## src/rtl/music_pkg.sv

```systemverilog
// Shared definitions for the music player.
//   state_t             : sequencer states
//   REST_PERIOD         : note value that means silence
//   DEFAULT_BEAT_CYCLES : clock cycles per ROM entry (sixteenth note at 50 MHz)
package music_pkg;

  typedef enum logic [2:0] {
    IDLE,
    FETCH,
    PLAY,
    PAUSE,
    DONE
  } state_t;

  localparam int unsigned REST_PERIOD         = 2500;
  localparam int unsigned DEFAULT_BEAT_CYCLES = 12_500_000;

endpackage

```

## src/rtl/music_player_tone_gen.sv

```systemverilog
// Square-wave tone generator.
//   clk, rst : clock, synchronous active-high reset
//   period   : tone period in clock cycles (REST_PERIOD, 0 or 1 mean silence)
//   enable   : advance the tone counter and update the square register
//   restart  : treat the counter as 0 this cycle; when not enabled, clears
//              both the counter and the square register
//   square   : registered square wave, high while the count < period/2
module tone_gen #(
  parameter int unsigned NOTE_W      = 32,
  parameter int unsigned REST_PERIOD = music_pkg::REST_PERIOD
) (
  input  logic              clk,
  input  logic              rst,
  input  logic [NOTE_W-1:0] period,
  input  logic              enable,
  input  logic              restart,
  output logic              square
);

  logic [NOTE_W-1:0] tone_cnt;
  logic [NOTE_W-1:0] eff_cnt;
  logic              is_rest;

  always_comb begin
    eff_cnt = restart ? '0 : tone_cnt;
    is_rest = (period == NOTE_W'(REST_PERIOD)) || (period <= NOTE_W'(1));
  end

  always_ff @(posedge clk) begin
    if (rst) begin
      tone_cnt <= '0;
      square   <= 1'b0;
    end else if (enable) begin
      if (is_rest) begin
        tone_cnt <= '0;
        square   <= 1'b0;
      end else begin
        square   <= (eff_cnt < (period >> 1));
        tone_cnt <= (eff_cnt >= period - NOTE_W'(1)) ? '0 : eff_cnt + NOTE_W'(1);
      end
    end else if (restart) begin
      tone_cnt <= '0;
      square   <= 1'b0;
    end
  end

endmodule

```

## src/rtl/music_player.sv

```systemverilog
// Song sequencer: walks the song ROM one entry per beat and drives a buzzer.
//   clk, rst  : clock, synchronous active-high reset
//   start     : pulse, play from address 0 (only from IDLE)
//   stop      : pulse, abort playback (wins over start)
//   pause     : level, freeze playback while high
//   loop_en   : level, wrap to address 0 after LAST_ADDR
//   rom_addr  : registered song ROM address
//   rom_note  : ROM data (note period), valid one clock after rom_addr
//   buzzer    : square-wave tone output
//   playing   : high in FETCH, PLAY and PAUSE
//   done      : one-cycle pulse when the song ends without looping
module music_player #(
  parameter int unsigned ADDR_W      = 7,
  parameter int unsigned LAST_ADDR   = 127,
  parameter int unsigned NOTE_W      = 32,
  parameter int unsigned BEAT_CYCLES = music_pkg::DEFAULT_BEAT_CYCLES,
  parameter int unsigned REST_PERIOD = music_pkg::REST_PERIOD
) (
  input  logic              clk,
  input  logic              rst,
  input  logic              start,
  input  logic              stop,
  input  logic              pause,
  input  logic              loop_en,
  output logic [ADDR_W-1:0] rom_addr,
  input  logic [NOTE_W-1:0] rom_note,
  output logic              buzzer,
  output logic              playing,
  output logic              done
);

  import music_pkg::*;

  localparam int unsigned       BEAT_W        = $clog2(BEAT_CYCLES);
  localparam logic [BEAT_W-1:0] BEAT_LAST     = BEAT_W'(BEAT_CYCLES - 1);
  localparam logic [BEAT_W-1:0] BEAT_PREFETCH = BEAT_W'(BEAT_CYCLES - 2);
  localparam logic [ADDR_W-1:0] ADDR_LAST     = ADDR_W'(LAST_ADDR);

  state_t            state, state_next;
  logic [BEAT_W-1:0] beat_cnt;
  logic [NOTE_W-1:0] prev_note;
  logic [NOTE_W-1:0] period;
  logic              last_beat;
  logic              advance;
  logic              beat_start;
  logic              restart;
  logic              square;

  // State register
  always_ff @(posedge clk) begin
    if (rst) state <= IDLE;
    else     state <= state_next;
  end

  // Next-state logic; stop beats song end, song end beats pause
  always_comb begin
    state_next = state;
    case (state)
      IDLE:  if (start && !stop) state_next = FETCH;
      FETCH: state_next = stop ? IDLE : PLAY;
      PLAY: begin
        if (stop)                                   state_next = IDLE;
        else if (beat_cnt == BEAT_LAST && last_beat) state_next = DONE;
        else if (pause)                              state_next = PAUSE;
      end
      PAUSE: begin
        if (stop)        state_next = IDLE;
        else if (!pause) state_next = PLAY;
      end
      DONE:    state_next = IDLE;
      default: state_next = IDLE;
    endcase
  end

  // Outputs; the tone register holds through PAUSE so the waveform resumes
  // exactly where it froze, and is masked outside PLAY.
  always_comb begin
    playing = (state == FETCH) || (state == PLAY) || (state == PAUSE);
    done    = (state == DONE);
    buzzer  = square && (state == PLAY);
  end

  // prev_note doubles as the current note after the first cycle of a beat,
  // so a pause spanning the prefetch never picks up the next entry early.
  always_comb begin
    advance    = (state == PLAY) && !stop;
    beat_start = (state == PLAY) && (beat_cnt == '0);
    period     = beat_start ? rom_note : prev_note;
    restart    = (state == FETCH) || (beat_start && (rom_note != prev_note));
  end

  always_ff @(posedge clk) begin
    if (rst) begin
      rom_addr  <= '0;
      beat_cnt  <= '0;
      prev_note <= '0;
      last_beat <= 1'b0;
    end else begin
      if (state == IDLE && start && !stop) rom_addr <= '0;
      if (state == FETCH) begin
        beat_cnt  <= '0;
        last_beat <= 1'b0;
      end
      if (advance) begin
        beat_cnt <= (beat_cnt == BEAT_LAST) ? '0 : beat_cnt + BEAT_W'(1);
        if (beat_start) prev_note <= rom_note;
        if (beat_cnt == BEAT_PREFETCH) begin
          if (rom_addr == ADDR_LAST) begin
            last_beat <= !loop_en;
            if (loop_en) rom_addr <= '0;
          end else begin
            rom_addr  <= rom_addr + ADDR_W'(1);
            last_beat <= 1'b0;
          end
        end
      end
    end
  end

  tone_gen #(
    .NOTE_W      (NOTE_W),
    .REST_PERIOD (REST_PERIOD)
  ) u_tone_gen (
    .clk     (clk),
    .rst     (rst),
    .period  (period),
    .enable  (advance),
    .restart (restart),
    .square  (square)
  );

endmodule

```

## config.mk

```make
export PLATFORM = ihp-sg13g2
export DESIGN_NAME = music_player
export DESIGN_NICKNAME = d
export VERILOG_FILES = /design/src/rtl/music_pkg.sv /design/src/rtl/music_player_tone_gen.sv /design/src/rtl/music_player.sv
export SDC_FILE = /design/constraint.sdc
export NUM_CORES = 1
export LEC_CHECK = 0
export BUFFER_PORTS_ARGS = -buffer_cell sg13g2_buf_2
export CAP_MARGIN = 20
export CORE_ASPECT_RATIO = 1.5
export CORE_MARGIN = 20
export CORE_UTILIZATION = 45
export CTS_CLUSTER_DIAMETER = 60
export DETAILED_ROUTE_END_ITERATION = 16
export PLACE_DENSITY = 0.65
export SLEW_MARGIN = 10
export SYNTH_ARGS = -nofsm -noshare
export SYNTH_HDL_FRONTEND = slang
export SYNTH_SLANG_ARGS = --single-unit
```

## constraint.sdc

```tcl
create_clock -name clk -period 5.96 [get_ports clk]
set_clock_uncertainty 0.1 [all_clocks]
set_input_delay 1.192 -clock clk [delete_from_list [all_inputs] [get_ports clk]]
set_output_delay 1.192 -clock clk [all_outputs]
set_load 0.03 [all_outputs]
```

## ihp-sg13g2_excerpts/config.mk

```make
# Some lines of ihp-sg13g2/config.mk
# The design's config.mk overrides what is set with ?=.
export DONT_USE_CELLS += \
sg13g2_lgcp_1 \
sg13g2_sighold \
sg13g2_slgcp_1 \
sg13g2_dfrbp_2
export MIN_ROUTING_LAYER    ?= Metal2
export MAX_ROUTING_LAYER    ?= Metal5
```

## ihp-sg13g2_excerpts/tech.lef

```lef
# Some lines of ihp-sg13g2/lef/sg13g2_tech.lef
LAYER Metal1
  TYPE ROUTING ;
  DIRECTION HORIZONTAL ;
  PITCH 0.42 ;
  WIDTH 0.16 ;
END Metal1
LAYER Metal2
  TYPE ROUTING ;
  DIRECTION VERTICAL ;
  PITCH 0.48 ;
  WIDTH 0.20 ;
END Metal2
LAYER Metal3
  TYPE ROUTING ;
  DIRECTION HORIZONTAL ;
  PITCH 0.42 ;
  WIDTH 0.20 ;
END Metal3
LAYER Metal4
  TYPE ROUTING ;
  DIRECTION VERTICAL ;
  PITCH 0.48 ;
  WIDTH 0.20 ;
END Metal4
LAYER Metal5
  TYPE ROUTING ;
  DIRECTION HORIZONTAL ;
  PITCH 0.42 ;
  WIDTH 0.20 ;
END Metal5
# Some lines of ihp-sg13g2/lef/sg13g2_stdcell.lef
SITE CoreSite
  CLASS CORE ;
  SIZE 0.48 BY 3.78 ;
END CoreSite
```

## ihp-sg13g2_excerpts/setRC.tcl

```tcl
# Some lines of ihp-sg13g2/setRC.tcl
# kohm/um and pF/um, for estimates until the routed wires are extracted.
set_layer_rc -layer Metal2 -resistance 2.53519E-03 -capacitance 1.69121E-04
set_layer_rc -layer Metal3 -resistance 1.54329E-03 -capacitance 1.82832E-04
set_layer_rc -layer Metal4 -resistance 6.31424E-04 -capacitance 1.66454E-04
set_layer_rc -layer Metal5 -resistance 6.84051E-04 -capacitance 8.57431E-05
set_wire_rc -signal -resistance 2.07259E-03 -capacitance 1.73072E-04
set_wire_rc -clock -resistance 2.48603E-03 -capacitance 1.44812E-04
```

## ihp-sg13g2_excerpts/cells.lib

```liberty
/* Parts of the Liberty data used for synthesis and timing (excerpt, values as in the source).
   Cells: for some kinds of gate, the type with the most instances after synthesis (run 1). It also
   covers part of the worst setup path after layout (run 1). Delay tables are given for some arcs of
   that path. Of an arc's conditions, only those that set its delay on the path are kept. Other
   cells, attributes and tables are omitted. */
/* ihp-sg13g2/lib/sg13g2_stdcell_typ_1p20V_25C.lib */
library (sg13g2_stdcell_typ_1p20V_25C) {
  delay_model : table_lookup;
  capacitive_load_unit (1,pf);
  leakage_power_unit : "1pW";
  time_unit : "1ns";
  voltage_unit : "1V";
  nom_temperature : 25;
  nom_voltage : 1.2;
  operating_conditions (sg13g2_stdcell_typ_1p20V_25C) {
    process : 1;
    temperature : 25;
    voltage : 1.2;
  }
  lu_table_template (TIMING_DELAY_7x7ds1) {
    variable_1 : input_net_transition;
    variable_2 : total_output_net_capacitance;
  }
  cell (sg13g2_a21oi_1) {
    area : 9.072;
    cell_leakage_power : 114.477;
    pin (Y) {
      direction : "output";
      function : "!((A1*A2)+B1)";
    }
    pin (A1) {
      direction : "input";
      capacitance : 0.00301392;
      rise_capacitance : 0.00298592;
      fall_capacitance : 0.00304192;
    }
    pin (A2) {
      direction : "input";
      capacitance : 0.00304949;
      rise_capacitance : 0.00309582;
      fall_capacitance : 0.00300316;
    }
    pin (B1) {
      direction : "input";
      capacitance : 0.00287829;
      rise_capacitance : 0.0029488;
      fall_capacitance : 0.00280779;
    }
  }
  cell (sg13g2_a221oi_1) {
    area : 14.5152;
    pin (Y) {
      direction : "output";
      function : "!((A1*A2)+(B1*B2)+C1)";
      timing () {
        related_pin : "B1";
        timing_sense : negative_unate;
        timing_type : combinational;
        when : "(A1 * !A2 * B2 * !C1)";
        cell_rise (TIMING_DELAY_7x7ds1) {
          index_1 ("0.0186, 0.0966, 0.174, 0.3294, 0.6408, 1.263, 2.5074");
          index_2 ("0.001, 0.0234, 0.039, 0.0648, 0.108, 0.18, 0.3");
          values ( \
            "0.0954356, 0.296232, 0.433787, 0.660945, 1.04095, 1.67418, 2.72955", \
            "0.122105, 0.32595, 0.464102, 0.691878, 1.0722, 1.70558, 2.76193", \
            "0.141586, 0.351917, 0.490416, 0.718543, 1.0994, 1.73289, 2.78956", \
            "0.169938, 0.40228, 0.54362, 0.772564, 1.15366, 1.78748, 2.84372", \
            "0.207464, 0.48954, 0.64349, 0.881386, 1.26593, 1.90095, 2.95675", \
            "0.254606, 0.618826, 0.801697, 1.06937, 1.4767, 2.12261, 3.17955", \
            "0.323366, 0.80188, 1.03714, 1.36095, 1.83484, 2.5348, 3.6255" \
          );
        }
      }
    }
    pin (A1) {
      direction : "input";
      capacitance : 0.00296655;
      rise_capacitance : 0.00294125;
      fall_capacitance : 0.00299185;
    }
    pin (A2) {
      direction : "input";
      capacitance : 0.00300247;
      rise_capacitance : 0.00305076;
      fall_capacitance : 0.00295419;
    }
    pin (B1) {
      direction : "input";
      capacitance : 0.00292453;
      rise_capacitance : 0.00291621;
      fall_capacitance : 0.00293285;
    }
    pin (B2) {
      direction : "input";
      capacitance : 0.00302059;
      rise_capacitance : 0.00308525;
      fall_capacitance : 0.00295594;
    }
    pin (C1) {
      direction : "input";
      capacitance : 0.0028559;
      rise_capacitance : 0.00293337;
      fall_capacitance : 0.00277843;
    }
  }
  cell (sg13g2_buf_1) {
    area : 7.2576;
    pin (X) {
      direction : "output";
      function : "A";
      timing () {
        related_pin : "A";
        timing_sense : positive_unate;
        timing_type : combinational;
        cell_fall (TIMING_DELAY_7x7ds1) {
          index_1 ("0.0186, 0.0966, 0.174, 0.3294, 0.6408, 1.263, 2.5074");
          index_2 ("0.001, 0.0234, 0.039, 0.0648, 0.108, 0.18, 0.3");
          values ( \
            "0.0526983, 0.107891, 0.142774, 0.200168, 0.296146, 0.455843, 0.722237", \
            "0.0854813, 0.142136, 0.177085, 0.234525, 0.330515, 0.491617, 0.756459", \
            "0.105421, 0.163464, 0.198522, 0.256115, 0.352066, 0.511884, 0.778005", \
            "0.132725, 0.194589, 0.229552, 0.287209, 0.383192, 0.54323, 0.809102", \
            "0.16867, 0.237272, 0.27227, 0.32979, 0.425438, 0.585066, 0.851331", \
            "0.212305, 0.292907, 0.329177, 0.387075, 0.482603, 0.641712, 0.908017", \
            "0.262584, 0.362418, 0.402889, 0.463657, 0.559591, 0.719389, 0.985341" \
          );
        }
      }
    }
    pin (A) {
      direction : "input";
      capacitance : 0.00226339;
      rise_capacitance : 0.00229273;
      fall_capacitance : 0.00223405;
    }
  }
  cell (sg13g2_dfrbpq_1) {
    area : 48.9888;
    cell_leakage_power : 510.516;
    pin (Q) {
      direction : "output";
      function : "IQ";
    }
    pin (CLK) {
      direction : "input";
      capacitance : 0.00276968;
      rise_capacitance : 0.00296935;
      fall_capacitance : 0.00253673;
    }
    pin (D) {
      direction : "input";
      capacitance : 0.00141962;
      rise_capacitance : 0.00140953;
      fall_capacitance : 0.00142972;
    }
    pin (RESET_B) {
      direction : "input";
      capacitance : 0.00508666;
      rise_capacitance : 0.00509659;
      fall_capacitance : 0.00507838;
    }
    ff (IQ,IQN) {
      clear : "RESET_B'";
      clocked_on : "CLK";
      next_state : "D";
    }
  }
  cell (sg13g2_nand2_1) {
    area : 7.2576;
    cell_leakage_power : 81.2456;
    pin (Y) {
      direction : "output";
      function : "!(A*B)";
    }
    pin (A) {
      direction : "input";
      capacitance : 0.00288593;
      rise_capacitance : 0.00292764;
      fall_capacitance : 0.00284422;
    }
    pin (B) {
      direction : "input";
      capacitance : 0.00297812;
      rise_capacitance : 0.00309603;
      fall_capacitance : 0.0028602;
    }
  }
  cell (sg13g2_nor2_1) {
    area : 7.2576;
    cell_leakage_power : 82.9235;
    pin (Y) {
      direction : "output";
      function : "!(A+B)";
    }
    pin (A) {
      direction : "input";
      capacitance : 0.00304068;
      rise_capacitance : 0.00301218;
      fall_capacitance : 0.00306918;
    }
    pin (B) {
      direction : "input";
      capacitance : 0.00291906;
      rise_capacitance : 0.00299277;
      fall_capacitance : 0.00284534;
    }
  }
  cell (sg13g2_nor3_1) {
    area : 9.072;
    pin (Y) {
      direction : "output";
      function : "!(A+B+C)";
      timing () {
        related_pin : "B";
        timing_sense : negative_unate;
        timing_type : combinational;
        cell_fall (TIMING_DELAY_7x7ds1) {
          index_1 ("0.0186, 0.0966, 0.174, 0.3294, 0.6408, 1.263, 2.5074");
          index_2 ("0.001, 0.0234, 0.039, 0.0648, 0.108, 0.18, 0.3");
          values ( \
            "0.0273602, 0.0768107, 0.110157, 0.165141, 0.257053, 0.410222, 0.665257", \
            "0.0555303, 0.123415, 0.159222, 0.215354, 0.307246, 0.460181, 0.715334", \
            "0.071386, 0.158705, 0.200644, 0.26168, 0.356224, 0.509528, 0.764505", \
            "0.0924749, 0.211859, 0.265388, 0.339547, 0.445844, 0.605727, 0.861685", \
            "0.12004, 0.28928, 0.362413, 0.460102, 0.592818, 0.779161, 1.054", \
            "0.152371, 0.3957, 0.500718, 0.635132, 0.816247, 1.05449, 1.38434", \
            "0.185397, 0.52852, 0.68235, 0.879703, 1.13179, 1.46298, 1.8961" \
          );
        }
      }
    }
    pin (A) {
      direction : "input";
      capacitance : 0.00301098;
      rise_capacitance : 0.00297013;
      fall_capacitance : 0.00305182;
    }
    pin (B) {
      direction : "input";
      capacitance : 0.00302226;
      rise_capacitance : 0.00301265;
      fall_capacitance : 0.00303188;
    }
    pin (C) {
      direction : "input";
      capacitance : 0.00289876;
      rise_capacitance : 0.00297618;
      fall_capacitance : 0.00282134;
    }
  }
  cell (sg13g2_o21ai_1) {
    area : 9.072;
    cell_leakage_power : 126.64;
    pin (Y) {
      direction : "output";
      function : "!((A1+A2)*B1)";
    }
    pin (A1) {
      direction : "input";
      capacitance : 0.00337155;
      rise_capacitance : 0.00346418;
      fall_capacitance : 0.00327892;
    }
    pin (A2) {
      direction : "input";
      capacitance : 0.0033406;
      rise_capacitance : 0.00352754;
      fall_capacitance : 0.00315366;
    }
    pin (B1) {
      direction : "input";
      capacitance : 0.00320963;
      rise_capacitance : 0.00329962;
      fall_capacitance : 0.00311964;
    }
  }
}
```

=== Cells and area after synthesis (run 1), for the excerpt's cell types ===
{| class="wikitable"
|+ Cells by type
! cell type !! count !! area (um2)
|-
| nor2_1 || 173 || 1255.6
|-
| o21ai_1 || 124 || 1124.9
|-
| a21oi_1 || 119 || 1079.6
|-
| nand2_1 || 110 || 798.3
|-
| dfrbpq_1 || 100 || 4898.9
|-
| buf_1 || 72 || 522.5
|-
| nor3_1 || 67 || 607.8
|-
| a221oi_1 || 23 || 333.8
|-
| types not in the excerpt (33) || 665 || 7822.2
|-
| total || 1453 || 18443.7
|}

=== Worst setup path after layout (run 1), arc by arc ===
Loads are pin plus wire capacitance. Wire resistance can move a delay away from a plain table lookup.

* Kind: input-to-reg
* Arrival at the input port: 1.1920 ns

{| class="wikitable"
|+ Arc by arc
! cell type !! arc !! transitions !! wire delay to the input (ns) !! input transition (ns) !! load capacitance (pF) !! arc delay (ns) !! output arrival (ns)
|-
| buf_2 || A -> X || fall -> fall || 0.0000 || 0.0001 || 0.0094 || 0.0636 || 1.2556
|-
| buf_1 || A -> X || fall -> fall || 0.0001 || 0.0264 || 0.0436 || 0.1558 || 1.4115
|-
| nor3_2 || C -> Y || fall -> rise || 0.0012 || 0.1396 || 0.0367 || 0.2504 || 1.6631
|-
| nand4_1 || A -> Y || rise -> fall || 0.0007 || 0.2640 || 0.0531 || 0.5748 || 2.2386
|-
| nor4_2 || B -> Y || fall -> rise || 0.0031 || 0.6015 || 0.0149 || 0.2972 || 2.5389
|-
| xor2_1 || B -> X || rise -> fall || 0.0001 || 0.2273 || 0.0045 || 0.1171 || 2.6561
|-
| a221oi_1 || B1 -> Y || fall -> rise || 0.0000 || 0.0806 || 0.0199 || 0.2881 || 2.9442
|-
| and2_1 || B -> X || rise -> rise || 0.0003 || 0.3062 || 0.0044 || 0.1598 || 3.1043
|-
| and4_1 || D -> X || rise -> rise || 0.0000 || 0.0384 || 0.0038 || 0.1570 || 3.2614
|-
| nor3_1 || B -> Y || rise -> fall || 0.0000 || 0.0444 || 0.0037 || 0.0434 || 3.3048
|-
| a22oi_1 || A1 -> Y || fall -> rise || 0.0000 || 0.0402 || 0.0362 || 0.2681 || 3.5729
|-
| nor2_1 || B -> Y || rise -> fall || 0.0011 || 0.3280 || 0.0176 || 0.1699 || 3.7440
|-
| o21ai_1 || B1 -> Y || fall -> rise || 0.0001 || 0.1311 || 0.0180 || 0.1373 || 3.8813
|-
| buf_1 || A -> X || rise -> rise || 0.0002 || 0.2112 || 0.0372 || 0.2164 || 4.0980
|-
| buf_1 || A -> X || rise -> rise || 0.0011 || 0.1577 || 0.0391 || 0.2095 || 4.3085
|-
| o21ai_1 || A2 -> Y || rise -> fall || 0.0010 || 0.1648 || 0.0040 || 0.0899 || 4.3994
|-
| a21o_1 || A2 -> X || fall -> fall || 0.0000 || 0.0621 || 0.0028 || 0.1233 || 4.5227
|}

* Arrival: 4.5227 ns
* Required time: 6.0578 ns
* Path slack: 1.5350 ns

==> results.py, run 1 <==
metrics = {
    "outcome": {
        "status": "finished, violations left",
        "violations": "fanout limit",
    },
    "drt": {
        "drc_errors": 0,
        "wl_per_cell_um": 28.7,
        "num_vias": 10959,
        "first_pass_iters": 7,
        "drtIter0Drc": 887,
        "metal3WireLength_um": 17100,
        "metal2Wirelength_um": 22400,
        "wl_metal4_um": 5170,
        "totalWireLength_um": 44700,
        "viasPerCell": 7.04,
        "drtAntennaViolNets": 0,
    },
    "placement": {
        "dp_hpwl_um": 36700,
        "gp_congestion": 0.520,
        "placedCellCount": 1528,
        "numPortBuffers": 47,
        "dp_slack_ns": 1.29,
    },
    "critical_path": {
        "ff2ff_setup_slack_ns": 1.65,
        "crit_path_start": "rom_note[0]",
        "crit_end": "u_tone_gen.tone_cnt[2]",
        "end_kind": "flop",
        "critPathMaxFanout": 8,
        "r2r-start": "beat_cnt[17]",
        "reg2reg_to": "u_tone_gen.tone_cnt[2]",
        "arrival_ns": 4.52,
        "setup.worst_path.start_class": "input pin",
        "r2r_cells": 18,
        "cp.required_ns": 6.06,
        "path_class": "input pin to flop",
    },
    "synth": {
        "yosysWarnings": 1,
        "synth_xor_area_share_pct": 5.35,
        "synth_comb_area_leader": "simple AND/OR/NAND/NOR gates",
        "synth_cell_types": 41,
        "synth_cells": 1453,
        "synth.area.mux_share_pct": 3.84,
        "synthFlopType": "dfrbpq_1",
        "synthesis.area_um2": 18400,
        "synth_seq_area_share_pct": 26.6,
        "ys_ff_latch": 100,
        "syn_avg_cell_area_um2": 12.7,
        "synth_compound_area_share_pct": 19.5,
        "synthSimpleGateAreaFrac_pct": 33.1,
    },
    "finish": {
        "finalNetCount": 1585,
        "area_growth_pct": 4.54,
        "multi_input_area_um2": 11400,
        "nFillCells": 2543,
        "antennaDiodeCount": 0,
        "final_cells": 1557,
        "seq_area_um2": 4900,
        "layout-drive-gt1-share_pct": 6.17,
    },
    "timing": {
        "drv_fanout": 1,
        "finalCritPeriodShare_pct": 74.2,
        "finalSetupTns_ns": 0,
        "max_freq_mhz": 226,
        "maxSlewHeadroom_pct": 71.4,
        "layout_setup_ws_ns": 1.54,
        "hold_viol_final": 0,
        "hold-worst-slack_ns": 0.183,
        "min_period_ns": 4.42,
        "setup_viol": 0,
        "tightestPinTransition_ns": 0.717,
        "rsz0062_at_grt": "no",
        "drv_slew": 0,
    },
    "clocking": {
        "clk_path_buf_depth": 2,
        "postCtsSetupRepairBufs": 0,
        "cts_tree": "done",
        "path_clk_slew_ns": 0.03,
        "cts-root-buf": "buf_8",
        "clock_sinks": 100,
        "cts_buffers": 17,
        "postCtsHoldBufs": 0,
        "cts.repair.resized": 0,
        "htreeDepth": 4,
        "worstSkewPairLatency_ns": 0.32,
    },
    "die": {
        "die_y_um": 288,
        "num_rows": 64,
        "taps": 0,
        "fp.dieW_um": 205,
        "dieArea_um2": 59100,
        "core_region_area_um2": 39900,
        "pin_count": 48,
        "start_util_pct": 46.2,
    },
    "global_routing": {
        "overflow": 0,
        "grt_pass1_vias": 9888,
        "grt_antenna_before_repair": 0,
        "grt_max_degree": 17,
        "grt_pass1_wl_um": 67900,
        "grtUsageTotal_pct": 10.2,
    },
    "hold_path": {
        "hold_class": "flop to flop",
        "hold_depth": 2,
    },
    "pwr": {
        "p_leak_nw": 1340,
        "power_density_nw_per_um2": 102,
        "ir_drop_v": 0.00260,
    },
    "flow_run": {
        "cap_violations": 0,
    },
}
==> synthesized netlist by cell type, types with 36 or more instances <==
master	n	area (um2)
buf_1	72	523
nor4_1	40	435
nand2_1	110	798
a22oi_1	40	434
nor2_1	173	1260
o21ai_1	124	1120
xnor2_1	58	842
inv_1	63	343
a21o_1	43	546
a21oi_1	119	1080
dfrbpq_1	100	4900
nand4_1	45	490
and2_1	36	327
buf_2	45	408
mux2_1	39	708
nand3_1	49	445
nor3_1	67	608
==> kinds of logic after synthesis <==
kind of cell	after synthesis
AO/OA/AOI/OAI	355
XOR/XNOR	68
buffers and inverters	227
flip-flops	100
multiplexers	39
other	1
AND/OR/NAND/NOR	663
==> report_power, final <==
group	internal, mW	switching (mW)	total, mW
Clock	0.409	0.221	0.631
Sequential	0.918	0.00682	0.924
Combinational	0.143	0.267	0.410
Total	1.47	0.495	1.97
==> per-layer routing <==
layer	up-vias	share of wire, %	global-route usage [%]
Metal4	13	12	0.816
Metal5	-	0.11	0
Metal1	5239	-	-
Metal3	627	38	13.4
Metal2	5080	50	28.4
==> flip-flops by register name, indices dropped and copies added (netlist names) <==
name and flops:
prev_note 32, u_tone_gen.tone_cnt 32, beat_cnt 24, rom_addr 7, state 3, last_beat 1, u_tone_gen.square 1
==> worst max-delay path: stages <==
cell and delay, ns:
buf_2 0.06, buf_1 0.16, nor3_2 0.25, nand4_1 0.57, nor4_2 0.30, xor2_1 0.12, a221oi_1 0.29, and2_1 0.16
and4_1 0.16, nor3_1 0.04, a22oi_1 0.27, nor2_1 0.17, o21ai_1 0.14, buf_1 0.22, buf_1 0.21, o21ai_1 0.09
a21o_1 0.12
==> cells in the final DEF, fill, tap and decap left out, types with 18 or more instances in the layout <==
master | Yosys | final
nor4_1 | 40 | 40
buf_2 | 45 | 48
nand2_1 | 110 | 110
or2_1 | 23 | 23
xnor2_1 | 58 | 58
nor2_1 | 173 | 173
nor3_1 | 67 | 67
nand2b_1 | 18 | 18
a22oi_1 | 40 | 40
inv_1 | 63 | 75
dfrbpq_1 | 100 | 100
nand3_1 | 49 | 49
a21oi_1 | 119 | 119
tiehi | 1 | 100
a21o_1 | 43 | 43
and2_1 | 36 | 36
o21ai_1 | 124 | 124
a221oi_1 | 23 | 23
nand3b_1 | 18 | 18
mux2_1 | 39 | 39
nand4_1 | 45 | 45
buf_1 | 72 | 91
==> through the flow <==
| stage | util [%] | area (um2) | total power, mW |
|---|---|---|---|
| 6_report | 48.3 | 19300 | 1.97 |
| 3_5_place_dp | 46.2 | 18500 | 1.33 |
| 4_1_cts | 48.3 | 19300 | 1.97 |
| 3_3_place_gp | 46.2 | 18500 | 1.33 |
| 5_1_grt | 48.3 | 19300 | 2.05 |
| 2_1_floorplan | - | 19200 | 1.25 |
==> how the worst min path moves through the flow <==
stage / slack [ns] / end / startpoint
after floorplan: 0.17 / state[2] / last_beat
after global placement: 0.20 / state[2] / last_beat
after detailed placement: 0.19 / state[2] / last_beat
after CTS: 0.19 / state[2] / last_beat
after global routing: 0.17 / state[2] / last_beat
final: 0.18 / state[2] / last_beat
==> area by class of cell <==
cell class,count,area share (%)
multi-input cells,1125,59.1
inverters,64,1.82
tie cells,100,3.76
clock buffers,17,3.89
repair buffers,139,5.68
flip-flops and latches,100,25.4
clock inverters,12,0.339
Note: power is estimated with default switching activity, not from simulation.
==> run 2, diff against run 1 <==
==> constraint.sdc (replaced) <==
create_clock -name clk -period 4.3 [get_ports clk]
set_clock_uncertainty 0.1 [all_clocks]
set_input_delay 0.86 -clock clk [delete_from_list [all_inputs] [get_ports clk]]
set_output_delay 0.86 -clock clk [all_outputs]
set_load 0.03 [all_outputs]
==> run 2 against run 1 <==
Effect of this change:
- the flow still finishes with violations (fanout limit)
- sequential power up 39%
- utilization is 0.32 points higher
- total power is 40% higher
- non-clock buffer count rose by 15
- cell count is 0.96% higher
- combinational power rose by 41%
- largest power group unchanged
==> results.py, run 2 (synthesis gave the netlist of run 1 again) <==
metrics = {
    "timing": {
        "drv_slew": 0,
        "tightestPinTransition_ns": 0.672,
        "finalCritPeriodShare_pct": 83.6,
        "max_freq_mhz": 278,
        "rsz0062_at_grt": "no",
        "hold_viol_final": 0,
        "setup_viol": 0,
        "drv_fanout": 1,
        "finalSetupTns_ns": 0,
        "hold-worst-slack_ns": 0.203,
        "maxSlewHeadroom_pct": 73.2,
        "layout_setup_ws_ns": 0.706,
        "min_period_ns": 3.59,
    },
    "critical_path": {
        "critPathMaxFanout": 8,
        "path_class": "input pin to flop",
        "path_cells": "buf_2, nor3_2, nand4_1, buf_2, nor4_1, mux2_1, o21ai_1, or2_1, a21oi_2, or3_1, nor4_2, a221oi_1, a21o_1, buf_1, a21oi_1, o21ai_1",
        "path_buf_inv": 3,
        "crit_family": "simple AND/OR/NAND/NOR gates",
        "arrival_ns": 3.66,
        "setup.worst_path.start_class": "input pin",
        "cpPeakStageDelay_ns": 0.32,
        "ff2ff_setup_slack_ns": 0.75,
        "end_kind": "flop",
        "slowest_stage": "nand4_1",
        "cp.required_ns": 4.37,
    },
    "drt": {
        "first_pass_iters": 5,
        "totalWireLength_um": 44800,
        "num_vias": 10826,
        "drc_errors": 0,
        "drtAntennaViolNets": 0,
        "viasPerCell": 6.89,
        "drtIter0Drc": 804,
        "wl_per_cell_um": 28.5,
    },
    "die": {
        "die_y_um": 288,
        "pin_count": 48,
        "fp.dieW_um": 205,
        "num_rows": 64,
        "dieArea_um2": 59100,
        "taps": 0,
        "core_region_area_um2": 39900,
        "start_util_pct": 46.2,
    },
    "global_routing": {
        "grt_antenna_before_repair": 0,
        "overflow": 0,
        "grt_max_degree": 17,
        "grt_pass1_vias": 10036,
        "grt_pass1_wl_um": 68000,
        "grtUsageTotal_pct": 10.1,
    },
    "clocking": {
        "cts-root-buf": "buf_8",
        "postCtsHoldBufs": 0,
        "cts.repair.resized": 0,
        "postCtsSetupRepairBufs": 0,
        "clock_sinks": 100,
        "htreeDepth": 4,
        "worstSkewPairLatency_ns": 0.30,
        "path_clk_slew_ns": 0.03,
        "cts_buffers": 17,
        "clk_path_buf_depth": 2,
        "cts_tree": "done",
    },
    "placement": {
        "gp_congestion": 0.513,
        "dp_slack_ns": 0.466,
        "placed_cell_area_um2": 18600,
        "numPortBuffers": 47,
        "placedCellCount": 1543,
        "dp_hpwl_um": 36500,
    },
    "finish": {
        "finalNetCount": 1600,
        "seq_area_um2": 4900,
        "top_regs": "prev_note (32), u_tone_gen.tone_cnt (32), beat_cnt (24)",
        "mostFrequentLayoutCells": "nor2_1 (173), o21ai_1 (124), a21oi_1 (119)",
        "nFillCells": 2512,
        "area_growth_pct": 5.24,
        "antennaDiodeCount": 0,
        "final_cells": 1572,
        "layout-drive-gt1-share_pct": 6.30,
        "final_common_cell": "nor2_1",
        "multi_input_area_um2": 11400,
        "final_cell_area_um2": 19400,
        "finish.utilization_pct": 48.6,
    },
    "outcome": {
        "violations": "fanout limit",
        "status": "finished, violations left",
    },
    "pwr": {
        "p_int_mw": 2.04,
        "p_sw_share_pct": 25.7,
        "p_switching_mw": 0.705,
        "power_mw": 2.75,
        "p_leak_nw": 1340,
        "pwr-share-comb_pct": 21.0,
        "pwr-share-seq_pct": 46.7,
        "power_density_nw_per_um2": 141,
        "p_clk_share_pct": 32.3,
        "ir_drop_v": 0.00401,
    },
    "hold_path": {
        "hold_class": "flop to flop",
    },
    "flow_run": {
        "cap_violations": 0,
    },
}
## run 2: worst min-delay path, stage by stage (launching register included)
cell and delay [ns]:
dfrbpq_1 0.18, nand2_1 0.05, nor3_1 0.04
## run 2: cell type report
type	instances	area share, %
clock inverters	12	0.336
tie cells	100	3.74
flip-flops and latches	100	25.2
repair buffers	154	6.31
multi-input cells	1125	58.7
inverters	64	1.80
clock buffers	17	3.86
## run 2: final timing paths
check,to,from,depth (start not counted)
hold / removal,state[2],last_beat,2
hold reg to reg,state[2],last_beat,2
setup reg to reg,u_tone_gen.tone_cnt[6],beat_cnt[17],18
setup / recovery,u_tone_gen.tone_cnt[6],rom_note[8],16
## run 2: routing by layer
layer	vias to the layer above	wire length, um	global-route usage (%)
Metal4	10	5530	1.68
Metal2	4988	22000	27.0
Metal1	5257	-	-
Metal3	571	17300	13.5
Metal5	-	27	0
## run 2: power groups by stage
stage | clock [mW] | combinational [mW] | sequential, mW
floorplan | 0 | 0.439 | 1.29
global placement | 0 | 0.559 | 1.29
detailed placement | 0 | 0.562 | 1.29
CTS | 0.910 | 0.565 | 1.28
global route | 0.945 | 0.629 | 1.28
finish | 0.888 | 0.577 | 1.28
==> run 3, diff against run 2 <==
--- a/config.mk
+++ b/config.mk
@@ -12,7 +12,7 @@
 export CORE_UTILIZATION = 45
 export CTS_CLUSTER_DIAMETER = 60
 export DETAILED_ROUTE_END_ITERATION = 16
-export PLACE_DENSITY = 0.65
+export PLACE_DENSITY = 0.68
 export SLEW_MARGIN = 10
 export SYNTH_ARGS = -nofsm -noshare
 export SYNTH_HDL_FRONTEND = slang
==> constraint.sdc (replaced) <==
create_clock -name clk -period 3.3 [get_ports clk]
set_clock_uncertainty 0.1 [all_clocks]
set_input_delay 0.66 -clock clk [delete_from_list [all_inputs] [get_ports clk]]
set_output_delay 0.66 -clock clk [all_outputs]
set_load 0.03 [all_outputs]
==> run 3 against run 2 <==
Effect of this change:
- the flow still finishes with violations (fanout limit)
- first-iteration DRC count is 24% higher
- count of clock-buffer cells in the layout stayed put
- via count is 2.7% higher
- utilization is 2.1 points higher
- design area is 4.3% higher
- non-clock buffer count is 86 higher
- sequential power is 30% higher
- cell count is 5.5% higher
- routed wire length is 0.18% higher
- worst setup slack worse by 0.51 ns
==> results.py, run 3 (synthesis gave the netlist of run 1 again) <==
metrics = {
    "hold_path": {
        "hold_depth": 2,
        "min_from": "last_beat",
        "hold_class": "flop to flop",
        "holdPathEnd": "state[2]",
    },
    "die": {
        "start_util_pct": 46.2,
        "pin_count": 48,
        "die_y_um": 288,
        "taps": 0,
        "dieArea_um2": 59100,
        "fp.dieW_um": 205,
        "core_region_area_um2": 39900,
        "num_rows": 64,
    },
    "critical_path": {
        "r2r_cells": 16,
        "end_kind": "flop",
        "critPathMaxFanout": 8,
        "cp.required_ns": 3.40,
        "path_class": "flop to flop",
        "setup.worst_path.start_class": "flop",
        "r2r-start": "beat_cnt[0]",
        "arrival_ns": 3.20,
        "reg2reg_to": "u_tone_gen.tone_cnt[2]",
        "crit_path_start": "beat_cnt[0]",
        "ff2ff_setup_slack_ns": 0.20,
    },
    "clocking": {
        "cts-root-buf": "buf_8",
        "worstSkewPairLatency_ns": 0.32,
        "cts_buffers": 17,
        "postCtsHoldBufs": 0,
        "clk_path_buf_depth": 2,
        "htreeDepth": 4,
        "cts_tree": "done",
        "path_clk_slew_ns": 0.03,
        "clock_sinks": 100,
    },
    "flow_run": {
        "cap_violations": 0,
    },
    "finish": {
        "antennaDiodeCount": 0,
        "seq_area_um2": 4900,
        "area_growth_pct": 9.79,
        "nFillCells": 2474,
        "mostFrequentLayoutCells": "nor2_1 (173), buf_1 (156), o21ai_1 (124)",
        "final_common_cell": "nor2_1",
        "finalNetCount": 1686,
        "final_cell_area_um2": 20300,
        "multi_input_area_um2": 11400,
        "layout-drive-gt1-share_pct": 7.96,
        "top_regs": "prev_note (32), u_tone_gen.tone_cnt (32), beat_cnt (24)",
    },
    "placement": {
        "placed_cell_area_um2": 19400,
        "numPortBuffers": 47,
        "dp_hpwl_um": 37400,
        "dp_slack_ns": 0.00294,
        "gp_congestion": 0.507,
    },
    "pwr": {
        "p_leak_nw": 1300,
        "ir_drop_v": 0.00460,
        "power_density_nw_per_um2": 179,
    },
    "timing": {
        "drv_fanout": 1,
        "finalCritPeriodShare_pct": 94.0,
        "min_period_ns": 3.10,
        "maxSlewHeadroom_pct": 80.2,
        "max_freq_mhz": 322,
        "setup_viol": 0,
        "hold_viol_final": 0,
        "tightestPinTransition_ns": 0.497,
        "drv_slew": 0,
        "layout_setup_ws_ns": 0.197,
    },
    "drt": {
        "metal2Wirelength_um": 22700,
        "num_vias": 11117,
        "drtIter0Drc": 996,
        "drc_errors": 0,
        "totalWireLength_um": 44900,
        "first_pass_iters": 5,
        "viasPerCell": 6.71,
        "wl_per_cell_um": 27.1,
        "wl_metal4_um": 5810,
        "drtAntennaViolNets": 0,
        "metal3WireLength_um": 16400,
    },
    "global_routing": {
        "grt_pass1_vias": 10110,
        "grt_max_degree": 17,
        "grtUsageTotal_pct": 10.2,
        "grt_antenna_before_repair": 0,
        "grt_pass1_wl_um": 68500,
        "overflow": 0,
    },
    "outcome": {
        "violations": "fanout limit",
        "status": "finished, violations left",
    },
}
[run 3: worst max-delay path, stage by stage, from the launching register on]
cell	delay (ns)
dfrbpq_1	0.24
nor4_1	0.22
and4_1	0.32
nand2_1	0.36
buf_1	0.17
and2_1	0.08
a21oi_1	0.19
a21oi_1	0.11
nor3_1	0.13
nand3_1	0.15
a221oi_1	0.20
a221oi_1	0.16
o21ai_1	0.16
buf_8	0.13
buf_8	0.09
o21ai_1	0.05
a21o_1	0.12
[run 3: through the flow]
step / TNS [ns] / hold WS, ns / instances / power (mW) / utilization [%]
detailed placement: 0 / 0.194 / 1628 / 2.48 / 48.6
finish: 0 / 0.194 / 1658 / 3.62 / 50.7
global placement: 0 / 0.187 / 1628 / 2.47 / 48.6
global route: -0.00733 / 0.214 / 1658 / 3.76 / 50.7
CTS: 0 / 0.199 / 1657 / 3.62 / 50.7
floorplan: 0 / 0.166 / 1552 / 2.25 / -
[run 3: report_power, final]
group	switching, mW	total [mW]	internal, mW
combinational	0.506	0.819	0.312
sequential	0.0111	1.67	1.66
clock	0.389	1.13	0.738
[run 3: repair_timing]
item,CTS,global route
endpoints found under the setup margin,0,24
hold endpoints to repair,0,0
resized for setup,0,0
setup buffers,0,1
[run 3: how the worst max path moves through the flow]
stage	endpoint	slack [ns]	cells past startpoint
after global placement	u_tone_gen.tone_cnt[2]	0.01	18
final	u_tone_gen.tone_cnt[2]	0.20	16
after floorplan	u_tone_gen.tone_cnt[31]	0.29	16
after global routing	u_tone_gen.tone_cnt[2]	-0.007	19
after CTS	u_tone_gen.tone_cnt[31]	0.20	18
after detailed placement	u_tone_gen.tone_cnt[2]	0.003	18
[run 3: metal layers]
metal	vias up	global-route usage [%]	share of wire, %
Metal4	6	1.66	13
Metal1	5444	-	-
Metal5	-	0	0.038
Metal3	625	13.0	37
Metal2	5042	28.3	50
[run 3: cell type report]
| class | count | area share [%] |
|---|---|---|
| Multi-Input combinational cell | 1125 | 56.3 |
| Timing Repair Buffer | 240 | 10.2 |
| Tie cell | 100 | 3.58 |
| Clock inverter | 12 | 0.323 |
| Inverter | 64 | 1.73 |
| Clock buffer | 17 | 3.70 |
| Sequential cell | 100 | 24.2 |
